==> config.mk <==
export PLATFORM = asap7
export DESIGN_NAME = register_alias_table
export DESIGN_NICKNAME = d
export VERILOG_FILES = /design/src/rtl/register_alias_table.sv
export SDC_FILE = /design/constraint.sdc
export NUM_CORES = 1
export LEC_CHECK = 0
export ABC_AREA = 1
export BUFFER_PORTS_ARGS = -buffer_cell BUFx4_ASAP7_75t_R
export CAP_MARGIN = 15
export CORE_MARGIN = 3
export CORE_UTILIZATION = 55
export CORNER = BC
export DETAILED_ROUTE_END_ITERATION = 6
export MAX_ROUTING_LAYER = M5
export PLACE_DENSITY = 0.74
export SYNTH_ARGS = -nofsm -noshare
export SYNTH_HDL_FRONTEND = slang
export SYNTH_SLANG_ARGS = --single-unit
==> constraint.sdc <==
# times in ps, capacitances in fF
create_clock -name clk -period 350 [get_ports clk]
set_clock_uncertainty 10 [all_clocks]
set_input_delay 87.5 -clock clk [delete_from_list [all_inputs] [get_ports clk]]
set_output_delay 87.5 -clock clk [all_outputs]
set_load 1 [all_outputs]
==> src/rtl/register_alias_table.sv <==
// Speculative and committed register alias tables for the rename stage.
// Define RAT_X0_HARDWIRE_EN to pin areg 0 to preg 0 in both tables.
package core_pkg;
    parameter int NUM_AREGS = 32;
    parameter int NUM_PREGS = 64;
endpackage

module register_alias_table
    import core_pkg::*;
#(
    parameter int  NUM_AREGS = core_pkg::NUM_AREGS,
    parameter int  NUM_PREGS = core_pkg::NUM_PREGS,
    localparam int AW = $clog2(NUM_AREGS),
    localparam int PW = $clog2(NUM_PREGS)
) (
    input  logic               clk,
    input  logic               rst_n,
    input  logic [1:0][AW-1:0] rd_areg,
    output logic [1:0][PW-1:0] rd_preg,
    input  logic               wr_en,
    input  logic [AW-1:0]      wr_areg,
    input  logic [PW-1:0]      wr_preg,
    output logic [PW-1:0]      wr_old_preg,
    input  logic               commit_en,
    input  logic [AW-1:0]      commit_areg,
    input  logic [PW-1:0]      commit_preg,
    input  logic               flush,
    output logic               recovering
);

    logic [PW-1:0] spec_map [NUM_AREGS];
    logic [PW-1:0] arch_map [NUM_AREGS];
    logic [PW-1:0] spec_nxt [NUM_AREGS];
    logic [PW-1:0] arch_nxt [NUM_AREGS];

    logic       wr_x0;
    logic       cm_x0;
    logic [1:0] rd_x0;
    logic       wr_ok;
    logic       cm_ok;

`ifdef RAT_X0_HARDWIRE_EN
    assign wr_x0    = (wr_areg == '0);
    assign cm_x0    = (commit_areg == '0);
    assign rd_x0[0] = (rd_areg[0] == '0);
    assign rd_x0[1] = (rd_areg[1] == '0);
`else
    assign wr_x0 = 1'b0;
    assign cm_x0 = 1'b0;
    assign rd_x0 = 2'b00;
`endif

    // Rename writes are held off for the whole flush/recovery window.
    assign wr_ok = wr_en && !recovering && !wr_x0;
    assign cm_ok = commit_en && !cm_x0;

    always_comb begin
        rd_preg[0]  = rd_x0[0] ? '0 : spec_map[rd_areg[0]];
        rd_preg[1]  = rd_x0[1] ? '0 : spec_map[rd_areg[1]];
        wr_old_preg = wr_x0 ? '0 : spec_map[wr_areg];
    end

    // Flush restores from the committed table with this cycle's commit merged.
    always_comb begin
        arch_nxt = arch_map;
        if (cm_ok) begin
            arch_nxt[commit_areg] = commit_preg;
        end
        spec_nxt = spec_map;
        if (flush) begin
            spec_nxt = arch_nxt;
        end else if (wr_ok) begin
            spec_nxt[wr_areg] = wr_preg;
        end
    end

    always_ff @(posedge clk or negedge rst_n) begin
        if (!rst_n) begin
            for (int i = 0; i < NUM_AREGS; i++) begin
                spec_map[i] <= PW'(i);
                arch_map[i] <= PW'(i);
            end
            recovering <= 1'b0;
        end else begin
            spec_map   <= spec_nxt;
            arch_map   <= arch_nxt;
            recovering <= flush;
        end
    end

endmodule

==> results of run 1 <==
-- cell families (layout without fill, tap and decap cells) --
group | count (synthesis) | after routing | synth area share
AND/OR/NAND/NOR | 1267 | 1268 | 0.2830
flip-flops | 385 | 385 | 0.3669
buffers and inverters | 480 | 497 | 0.07804
AO/OA/AOI/OAI | 909 | 909 | 0.2719
other | 1 | 385 | 0.0001100
-- timing repair --
item / CTS / global route
endpoints found under the hold margin: 3 / 0
pin swaps: 12 / 53
setup endpoints to repair: 14 / 18
cloned: 1 / 13
setup buffers: 1 / 20
gates resized for setup: 29 / 127
hold buffers: 1 / 0
-- state kept, by name, summed over array words and instances, names as in the netlist --
register and flops:
arch_map 192, recovering 1, spec_map 192
-- placed cells by master, fill, tap and decap left out, types with 2 or more instances in the layout --
cell type,instances
NAND2x1,954
AOI21x1,390
DFFASRHQNx1,385
TIEHIx1,385
OAI21x1,306
INVx1,210
AND3x1,144
BUFx3,81
OA21x2,69
AOI22x1,66
NOR2x1,61
OAI22x1,60
BUFx6f,54
AND2x2,43
NAND2x2,40
BUFx4,38
BUFx12f,25
BUFx4f,24
BUFx16f,20
AO21x1,16
AND2x4,15
INVx2,14
INVx3,8
NOR2x2,7
BUFx8,6
BUFx2,4
INVx6,3
BUFx12,3
AND2x6,2
AND3x2,2
AO21x2,2
CKINVDCx5p33,2
INVx4,2
-- per-layer routing --
metal	part of all wire	vias to the layer above	GRT usage
M6	0	0	-
M5	0.021	0	0.01518
M3	0.51	2535	0.2494
M7	0	-	-
M4	0.14	155	0.02925
M1	-	10232	-
M2	0.33	16858	0.2851
-- how the worst min path moves through the flow --
stage | from | depth (start not counted) | endpoint
final | rst_n | 2 | arch_map[142]$_DFF_PN0_
after global routing | rst_n | 2 | arch_map[142]$_DFF_PN0_
after CTS | rst_n | 2 | arch_map[142]$_DFF_PN0_
after detailed placement | arch_map[105]$_DFF_PN1_ | 1 | arch_map[105]$_DFF_PN1_
after global placement | arch_map[82]$_DFF_PN1_ | 1 | arch_map[82]$_DFF_PN1_
after floorplan | arch_map[138]$_DFF_PN0_ | 1 | arch_map[138]$_DFF_PN0_
-- power by group --
part           internal (mW)  switching [mW]  total (mW)  leakage [nW]
Sequential              1.91           0.198        2.11          46.7
Combinational          0.585            1.16        1.75           182
Clock                  0.627           0.585        1.21          7.95
-- stage by stage --
stage | util | area, um^2
final | 0.6225 | 442.1
after CTS | 0.6096 | 432.9
after detailed placement | 0.5956 | 423.0
after global routing | 0.6225 | 442.1
after floorplan | - | 414.6
after global placement | 0.5956 | 423.0
-- cell type report --
type,instances,area [um^2]
Sequential cell,385,145.9
Tie cell,385,16.84
Inverter,232,10.67
Multi-Input combinational cell,2177,222.9
Clock inverter,5,0.8748
Timing Repair inverter,2,0.2041
Timing Repair Buffer,228,29.67
Tap cell,246,7.173
Fill cell,3709,268.1
Clock buffer,30,7.742
-- critical path, cell delays in order --
cell and delay [ps]:
BUFx4 19, INVx2 18, BUFx6f 23, AOI21x1 19
OAI21x1 11, AOI21x1 14, OAI21x1 10, NAND2x1 17
BUFx4 22
==> out/qor.txt, run 1 <==
peak supply drop: 6.817 mV
Placement Setup Slack: -18.86 ps
TritonCTS Buffers: 21
Synth top cells by count: NAND2x1 (986), AOI21x1 (390), DFFASRHQNx1 (385), OAI21x1 (306), INVx1 (219)
vias in the first global route: 25705
clk sinks: 385
pin count of the biggest net entering global routing: 60
Clock Latency Late Sink: 74 ps
CP Data Arrival Time: 263 ps
Leakage Power: 236.5 nW
Die X: 32.89 um
RSZ-0062 raised after global routing: yes
Root Buffer: BUFx8
Setup Viol. Count Final: 7
M2 WL: 3720 um
Mapped Cells: 3042
worst-path fanout max: 18
TNS Setup: -23.79 ps
Tcrit/Tclk final: 1.029
crit path kind: input pin to primary output
Detailed Route WL: 11290 um
Reg2Reg Capture Point: spec_map[165]$_DFFE_PN0P_
post-DR wirelength/cell: 3.061 um
sequential-to-total area share from yosys stat: 0.3669
final worst slack: -10.15 ps
WP data required: 253 ps
failing checks: negative setup slack
Yosys top cell area share: 0.3669
worst setup path startpoint: rd_areg[1]
HPWL after DPL: 8395 um
Rel. slew slack: 0.4913
first-pass GRT wire length: 16130 um
largest cells by area after synthesis: DFFASRHQNx1 (37%), NAND2x1 (22%), AOI21x1 (11%), OAI21x1 (9.0%), AND3x1 (3.2%)
Starting Density: 0.5601
pwr dens: 11470 nW/um^2
Finished Layout Cells: 3690
Fin. Hold Viols: 0
max-cap violations: 0
Clock Path Buffers: 3
area grow syn2layout: 11.14%
Placed Instances: 3620
first drt pass iteration count: 4
Buffers on Ports: 55
DRC Markers: 0
setup slack, reg-to-reg: 102 ps
RePlAce Congestion: 0.7564
I/O pin total: 56
drt first-iter violations: 626
Avg Vias per Cell: 8.070
Slew @ Worst Pin: 162.8 ps
die height: 32.89 um
fmax: 2777 MHz
# rows: 98
status: complete, but fails checks
area of the die: 1082 um^2
ratio of cells with drive above 1 in the final layout: 0.1356
HP Class: input pin to asynchronous set/reset pin
Worst Setup End Kind: primary output
Max Slew Vio Count: 0
mapped cell area: 397.8 um^2
CTS clk-pin slew, worst paths: 13 ps
Synth async-reset ratio: 1.000
Vias: 29780
Nets: 3469
M4 wire length: 1626 um
Total GRT Usage: 0.1556
cell with the most instances after synthesis: NAND2x1
largest area contributor in the netlist: DFFASRHQNx1
startpoint type of the worst setup path: input pin
YS warnings: 1
Critical Path Sink: rd_preg[0]
global route overflow: 0
Netlist cell types: 26
fin crit period: 360.1 ps
CTS tree: built
Synth Register Bits: 385
# diodes: 0
core area: 710.1 um^2
Avg Cell Area, Syn: 0.1308 um^2
total power: 5.071 mW
R2R Path Start: recovering$_DFF_PN0_
final hold slack: 14.76 ps
post-route ant nets: 0
R2R cell count: 6
# H-tree levels: 1
DR WL M3: 5706 um
top_reg_cell synth: DFFASRHQNx1
Power figures use the tool's default switching activity.
==> inputs of run 2 (changes only) <==
==> config.mk (replaced) <==
export PLATFORM = asap7
export DESIGN_NAME = register_alias_table
export DESIGN_NICKNAME = d
export VERILOG_FILES = /design/src/rtl/register_alias_table.sv
export SDC_FILE = /design/constraint.sdc
export NUM_CORES = 1
export LEC_CHECK = 0
export CAP_MARGIN = 15
export CORE_MARGIN = 3
export CORE_UTILIZATION = 55
export CORNER = BC
export DETAILED_ROUTE_END_ITERATION = 6
export DONT_BUFFER_PORTS = 1
export MAX_ROUTING_LAYER = M5
export PLACE_DENSITY = 0.73
export SYNTH_ARGS = -nofsm -noshare
export SYNTH_HDL_FRONTEND = slang
export SYNTH_SLANG_ARGS = --single-unit
==> run 2 against run 1 <==
- the run ends with max-slew violations, negative setup slack unresolved
- area after synthesis decreased by 7.8%
- routed wire length decreased by 4.0%
- global-route usage decreased by 0.14 points
- core utilization decreased by 1.7 points
- clock power increased by 7%
- first-iteration DRC count increased by 95%
- clock-buffer cell count increased by 2
- sequential power increased by 8%
- synthesized cell count decreased by 9.1%
- final area decreased by 10%
- critical path depth decreased by 5
- setup slack got worse by 200 ps
- critical path type unchanged
- critical endpoint is now rd_preg[4]
- largest power group unchanged
==> out/qor.txt, run 2 <==
final hold slack: 5.211 ps (-9.545 ps)
M4 wire length: 2017 um (+24%)
first-pass GRT wire length: 15020 um (-6.9%)
R2R Path Start: recovering$_DFF_PN0_
Buffers on Ports: 0 (-100%)
cell with the most instances after synthesis: NAND2x1
M3 usage: 0.2267 (-0.02268)
Synth async-reset ratio: 1.000 (unchanged)
WP data required: 253 ps (about the same)
grt M2 use: 0.2848 (about the same)
Reg2Reg Capture Point: spec_map[37]$_DFFE_PN0P_
Setup Viol. Count Final: 27 (+20)
Netlist cell types: 28 (+7.7%)
# rows: 94 (-4.1%)
# diodes: 0 (unchanged)
DR WL M3: 5020 um (-12%)
Detailed Route WL: 10840 um (-4.0%)
Max Slew Vio Count: 149 (+149)
area of the multi-input gates: 193.1 um^2 (-13%)
R2R cell count: 6 (unchanged)
Nets: 3055 (-12%)
pin count of the biggest net entering global routing: 204 (+240%)
Synth top cells by count: NAND2x1 (445), DFFASRHQNx1 (385), OA21x2 (362), OA211x2 (294), OR3x1 (222)
HP Class: input pin to asynchronous set/reset pin
Clock Latency Late Sink: 75 ps (+2 ps)
Vias: 29268 (-1.7%)
largest area contributor in the netlist: DFFASRHQNx1
Starting Density: 0.5609 (+0.0007690)
CTS clk-pin slew, worst paths: 14 ps (about the same)
die height: 31.82 um (-3.3%)
status: complete, but fails checks
most common cell after layout, fill and taps aside: NAND2x1
Yosys top cell area share: 0.3980 (+0.03111)
core area: 653.7 um^2 (-7.9%)
post-route ant nets: 0 (unchanged)
Top Usage Layer GRT: M2
Placement Setup Slack: -27.78 ps (-8.925 ps)
worst-path fanout max: 192 (+174)
Die X: 31.82 um (-3.3%)
Total GRT Usage: 0.1542 (-0.001365)
area of the die: 1013 um^2 (-6.4%)
Placed Instances: 3169 (-12%)
Filler cells: 3353 (-9.6%)
HPWL after DPL: 6875 um (-18%)
peak supply drop: 5.703 mV (-16%)
RSZ-0062 raised after global routing: yes
pwr dens: 12810 nW/um^2 (+12%)
post-DR wirelength/cell: 3.316 um (+8.3%)
TritonCTS Buffers: 21 (unchanged)
GR Util M4: 0.04768 (+0.01844)
commonest non-fill, non-tap cells in the layout: NAND2x1 (443), DFFASRHQNx1 (385), TIEHIx1 (385)
clk sinks: 385 (unchanged)
sequential-to-total area share from yosys stat: 0.3980 (+0.03111)
top_reg_cell synth: DFFASRHQNx1
placed cell area: 374.8 um^2 (-11%)
Finished Layout Cells: 3269 (-11%)
Tcrit/Tclk final: 1.610 (+0.5809)
M2 WL: 3446 um (-7.4%)
crit path kind: input pin to primary output
max-cap violations: 0 (unchanged)
ratio of cells with drive above 1 in the final layout: 0.3168 (+0.1812)
I/O pin total: 56 (unchanged)
mapped cell area: 366.7 um^2 (-7.8%)
Mapped Cells: 2764 (-9.1%)
DRC Markers: 0 (unchanged)
CTS tree: built
setup slack, reg-to-reg: 98 ps (-4 ps)
YS warnings: 1 (unchanged)
Rel. slew slack: -0.9096 (-1.401)
global route overflow: 0 (unchanged)
area grow syn2layout: 7.985%
Worst Setup End Kind: primary output
Avg Cell Area, Syn: 0.1327 um^2 (+1.5%)
startpoint type of the worst setup path: input pin
fin crit period: 563.5 ps (+203.3 ps)
final worst slack: -213.5 ps (-203.3 ps)
Leakage Power: 225.5 nW (-4.6%)
fin util: 0.6057 (-0.01684)
drt first-iter violations: 1220 (+95%)
first drt pass iteration count: 6 (+2)
RePlAce Congestion: 0.7702 (+1.8%)
largest cells by area after synthesis: DFFASRHQNx1 (40%), NAND2x1 (11%), OA21x2 (10%), OA211x2 (9.4%), OR3x1 (5.3%)
# H-tree levels: 1 (unchanged)
Regs by FF count: arch_map x192, spec_map x192, recovering x1
Fin. Hold Viols: 0 (unchanged)
Avg Vias per Cell: 8.953 (+11%)
fmax: 1775 MHz (-36%)
Clock Path Buffers: 3 (unchanged)
vias in the first global route: 23757 (-7.6%)
CP Data Arrival Time: 466 ps (+203 ps)
Synth Register Bits: 385 (unchanged)
sequential cell area: 145.9 um^2 (unchanged)
failing checks: max-slew violations, negative setup slack
Root Buffer: BUFx8
design area: 395.9 um^2 (-10%)
Slew @ Worst Pin: 611.1 ps (+448.3 ps)
[run 2: cell count changes after synthesis, moves of 44 or more]
cell	change
OAI21x1	-298
AND3x1	-70
NOR2x1	+107
NAND2x1	-541
OA211x2	+294
AND2x2	+88
OR4x1	+50
AOI21x1	-274
BUFx2	+44
INVx1	-81
AOI22x1	-66
OAI22x1	-60
OA21x2	+293
OR3x1	+222
[run 2: logic make-up after synthesis]
group,Yosys count,share of synthesized area
DFF,385,0.3980
other,1,0.0001193
and+or+nand+nor,1129,0.2738
AOI/OAI and AO/OA,840,0.2523
buffers and inverters,409,0.07567
[run 2: worst max-delay path, cell delays in order]
cell and delay, ps:
OA211x2 103, OR3x1 24, AO33x2 30, AO221x1 28
[run 2: how the worst max path moves through the flow]
stage | cells past startpoint | startpoint | slack [ps] | endpoint
floorplan | 8 | wr_areg[1] | 21 | wr_old_preg[4]
global placement | 4 | rd_areg[6] | -30 | rd_preg[7]
detailed placement | 4 | wr_areg[1] | -28 | wr_old_preg[3]
CTS | 4 | wr_areg[1] | -19 | wr_old_preg[4]
global route | 3 | rd_areg[1] | -38 | rd_preg[1]
finish | 4 | rd_areg[1] | -213 | rd_preg[4]
[run 2: report_power, final]
part           internal [mW]  switching [mW]  total [mW]
registers               1.98           0.295        2.27
logic                  0.813           0.680        1.49
clock network          0.692           0.611        1.30
total                   3.48            1.59        5.07
[run 2: repair_timing]
action,4_1_cts,5_1_grt
cloned,0,24
gates resized for setup,0,26
setup endpoints to repair,18,42
setup buffers,13,15
hold endpoints to repair,3,12
hold buffers,3,1
pin swaps,166,23
[run 2: stage by stage]
stage / TNS, ps / power, mW
finish: -1367 / 5.070
global route: -316.7 / 5.162
CTS: -233.2 / 4.943
detailed placement: -388.1 / 3.649
global placement: -372.3 / 3.631
floorplan: 0 / 3.533
[run 2: layer usage]
metal | share of wire | vias to the layer above
M7 | 0 | -
M6 | 0 | 0
M5 | 0.033 | 0
M4 | 0.19 | 297
M3 | 0.46 | 3261
M2 | 0.32 | 16003
M1 | - | 9707
[run 2: area by class of cell]
type / instances / share of cell area
Tap cell: 236 / 0.01738
Inverter: 143 / 0.01609
Tie cell: 385 / 0.04253
Clock inverter: 6 / 0.002099
Timing Repair Buffer: 113 / 0.04445
Clock buffer: 32 / 0.02128
Sequential cell: 385 / 0.3686
Multi-Input combinational cell: 1969 / 0.4876
==> inputs of run 3 (changes only) <==
--- a/config.mk
+++ b/config.mk
@@ -9,6 +9,7 @@
 export CORE_MARGIN = 3
 export CORE_UTILIZATION = 55
 export CORNER = BC
+export CTS_BUF_LIST = BUFx16f_ASAP7_75t_R
 export DETAILED_ROUTE_END_ITERATION = 6
 export DONT_BUFFER_PORTS = 1
 export MAX_ROUTING_LAYER = M5
==> run 3 against run 2 <==
- the run still ends with max-slew violations, negative setup slack unresolved
- maximum frequency rose by 11%
- non-clock buffer count fell by 37
- clock-buffer cell count fell by 11
- sequential power barely moved
- routed wire length fell by 1.7%
- clock power fell by 9%
- die area did not move
- total power fell by 3.5%
- highest routed layer unchanged
- largest power group unchanged
- sequential cell count did not move
- sequential share of layout area rose by 0.67 points
- via count fell by 1.3%
==> out/qor.txt, run 3 (synthesis gave the netlist of run 2 again) <==
post-route ant nets: 0 (unchanged)
global route overflow: 0 (unchanged)
failing checks: max-slew violations, negative setup slack
# H-tree levels: 1 (unchanged)
R2R cell count: 6 (unchanged)
Regs by FF count: arch_map x192, spec_map x192, recovering x1
startpoint type of the worst setup path: input pin
Leakage Power: 218.7 nW (-3.0%)
Detailed Route WL: 10660 um (-1.7%)
CTS tree: built
max-cap violations: 0 (unchanged)
Nets: 3018 (-1.2%)
# rows: 94 (unchanged)
drt first-iter violations: 1364 (+12%)
peak supply drop: 6.690 mV (+17%)
Fin. Hold Viols: 0 (unchanged)
post-DR wirelength/cell: 3.297 um (-0.56%)
slowest CP cell: OA211x2
Total GRT Usage: 0.1540 (-0.0001639)
final worst slack: -156.7 ps (+56.82 ps)
area of the die: 1013 um^2 (unchanged)
vias in the first global route: 23659 (-0.41%)
first-pass GRT wire length: 15050 um (+0.20%)
first drt pass iteration count: 4 (-2)
Buffers & Inverters on Critical Path: 0 (unchanged)
die height: 31.82 um (unchanged)
fin crit period: 506.7 ps (-56.82 ps)
M2 WL: 3488 um (+1.2%)
Crit path depth: 3 (-1)
Die X: 31.82 um (unchanged)
crit path kind: input pin to primary output
R2R Path Start: recovering$_DFF_PN0_
Vias: 28874 (-1.3%)
setup slack, reg-to-reg: 96 ps (-2 ps)
most common cell after layout, fill and taps aside: NAND2x1
area of the multi-input gates: 192.9 um^2 (about the same)
fmax: 1974 MHz (+11%)
Slew @ Worst Pin: 537.5 ps (-73.58 ps)
status: complete, but fails checks
Clock Path Buffers: 3 (unchanged)
pin count of the biggest net entering global routing: 204 (unchanged)
ratio of cells with drive above 1 in the final layout: 0.3067 (-0.01011)
DR WL M3: 5011 um (-0.18%)
final hold slack: 9.912 ps (+4.700 ps)
Avg Vias per Cell: 8.934 (-0.22%)
area grow syn2layout: 6.052%
HP Class: input pin to asynchronous set/reset pin
Setup Viol. Count Final: 73 (+170%)
TritonCTS Buffers: 21 (unchanged)
clk sinks: 385 (unchanged)
RSZ-0062 raised after global routing: yes
RePlAce Congestion: 0.7702 (unchanged)
CTS clk-pin slew, worst paths: 15 ps (about the same)
Filler cells: 3411 (+1.7%)
DRC Markers: 0 (unchanged)
I/O pin total: 56 (unchanged)
Max Slew Vio Count: 229 (+54%)
fin util: 0.5948 (-0.01084)
crit-path cells: OA211x2 > OR4x1 > AO221x1
M4 wire length: 1905 um (-5.6%)
core area: 653.7 um^2 (unchanged)
top sig layer: M5
Reg2Reg Capture Point: spec_map[41]$_DFFE_PN0P_
Rel. slew slack: -0.6797 (+0.2299)
Top delay family on crit path: compound AO/OA/AOI/OAI gates
HPWL after DPL: 6875 um (unchanged)
WP data required: 253 ps (about the same)
slowest stage delay, CP: 93 ps (-9 ps)
sequential cell area: 145.9 um^2 (unchanged)
Starting Density: 0.5609 (unchanged)
worst-path fanout max: 192 (unchanged)
Root Buffer: BUFx16f
# diodes: 0 (unchanged)
Tcrit/Tclk final: 1.448 (-0.1623)
commonest non-fill, non-tap cells in the layout: NAND2x1 (445), DFFASRHQNx1 (385), TIEHIx1 (385)
Buffers on Ports: 0 (unchanged)
Clock Latency Late Sink: 64 ps (-11 ps)
Worst Setup End Kind: primary output
CP Data Arrival Time: 409 ps (-57 ps)
pwr dens: 12580 nW/um^2 (-1.8%)
## run 3: cell count changes in the layout (fill, tap and decap cells not counted), sizes merged
cell	change
INV	+11
BUF	-48
## run 3: per-stage QoR
step                      area [um^2]  cells  total power [mW]  setup TNS, ps  setup WS [ps]
after global placement          374.8   3169             3.631         -372.3         -29.52
final                           388.9   3232             4.892          -2794         -156.7
after detailed placement        374.8   3169             3.649         -388.1         -27.78
after CTS                       383.4   3212             4.813         -209.6         -19.48
after global routing            388.9   3232             4.988         -461.5         -58.33
after floorplan                 383.5   3148             3.533              0          20.74
## run 3: power by group
part	internal [mW]	leakage (nW)	total, mW	switching [mW]
Combinational	0.773	162	1.42	0.647
Clock	0.572	7.67	1.18	0.613
Sequential	1.98	48.7	2.29	0.306
Total	3.33	219	4.89	1.57
## run 3: how the worst max path moves through the flow
stage / from / end / slack, ps
3_3_place_gp: rd_areg[6] / rd_preg[7] / -30
4_1_cts: wr_areg[1] / wr_old_preg[4] / -19
3_5_place_dp: wr_areg[1] / wr_old_preg[3] / -28
6_report: rd_areg[1] / rd_preg[0] / -157
5_1_grt: rd_areg[1] / rd_preg[1] / -58
2_1_floorplan: wr_areg[1] / wr_old_preg[4] / 21
## run 3: routing by layer
layer | vias up | global-route usage
M2 | 15898 | 0.2921
M3 | 3128 | 0.2314
M5 | 0 | 0.01439
M4 | 215 | 0.03950
M1 | 9633 | -
M7 | - | -
M6 | 0 | -
## run 3: area by class of cell
class | instances | share of cell area
clock buffers | 21 | 0.01732
clock inverters | 17 | 0.003712
inverters | 143 | 0.01646
multi-input cells | 1969 | 0.4962
flip-flops and latches | 385 | 0.3753
well taps | 236 | 0.01770
tie cells | 385 | 0.04331
repair buffers | 76 | 0.03003
## run 3: timing repair
item,in CTS,in global routing
hold endpoints to repair,3,0
setup endpoints to repair,18,33
pin swaps,163,36
resized for setup,0,14
hold buffers,2,0
setup buffers,3,4
cloned,0,11
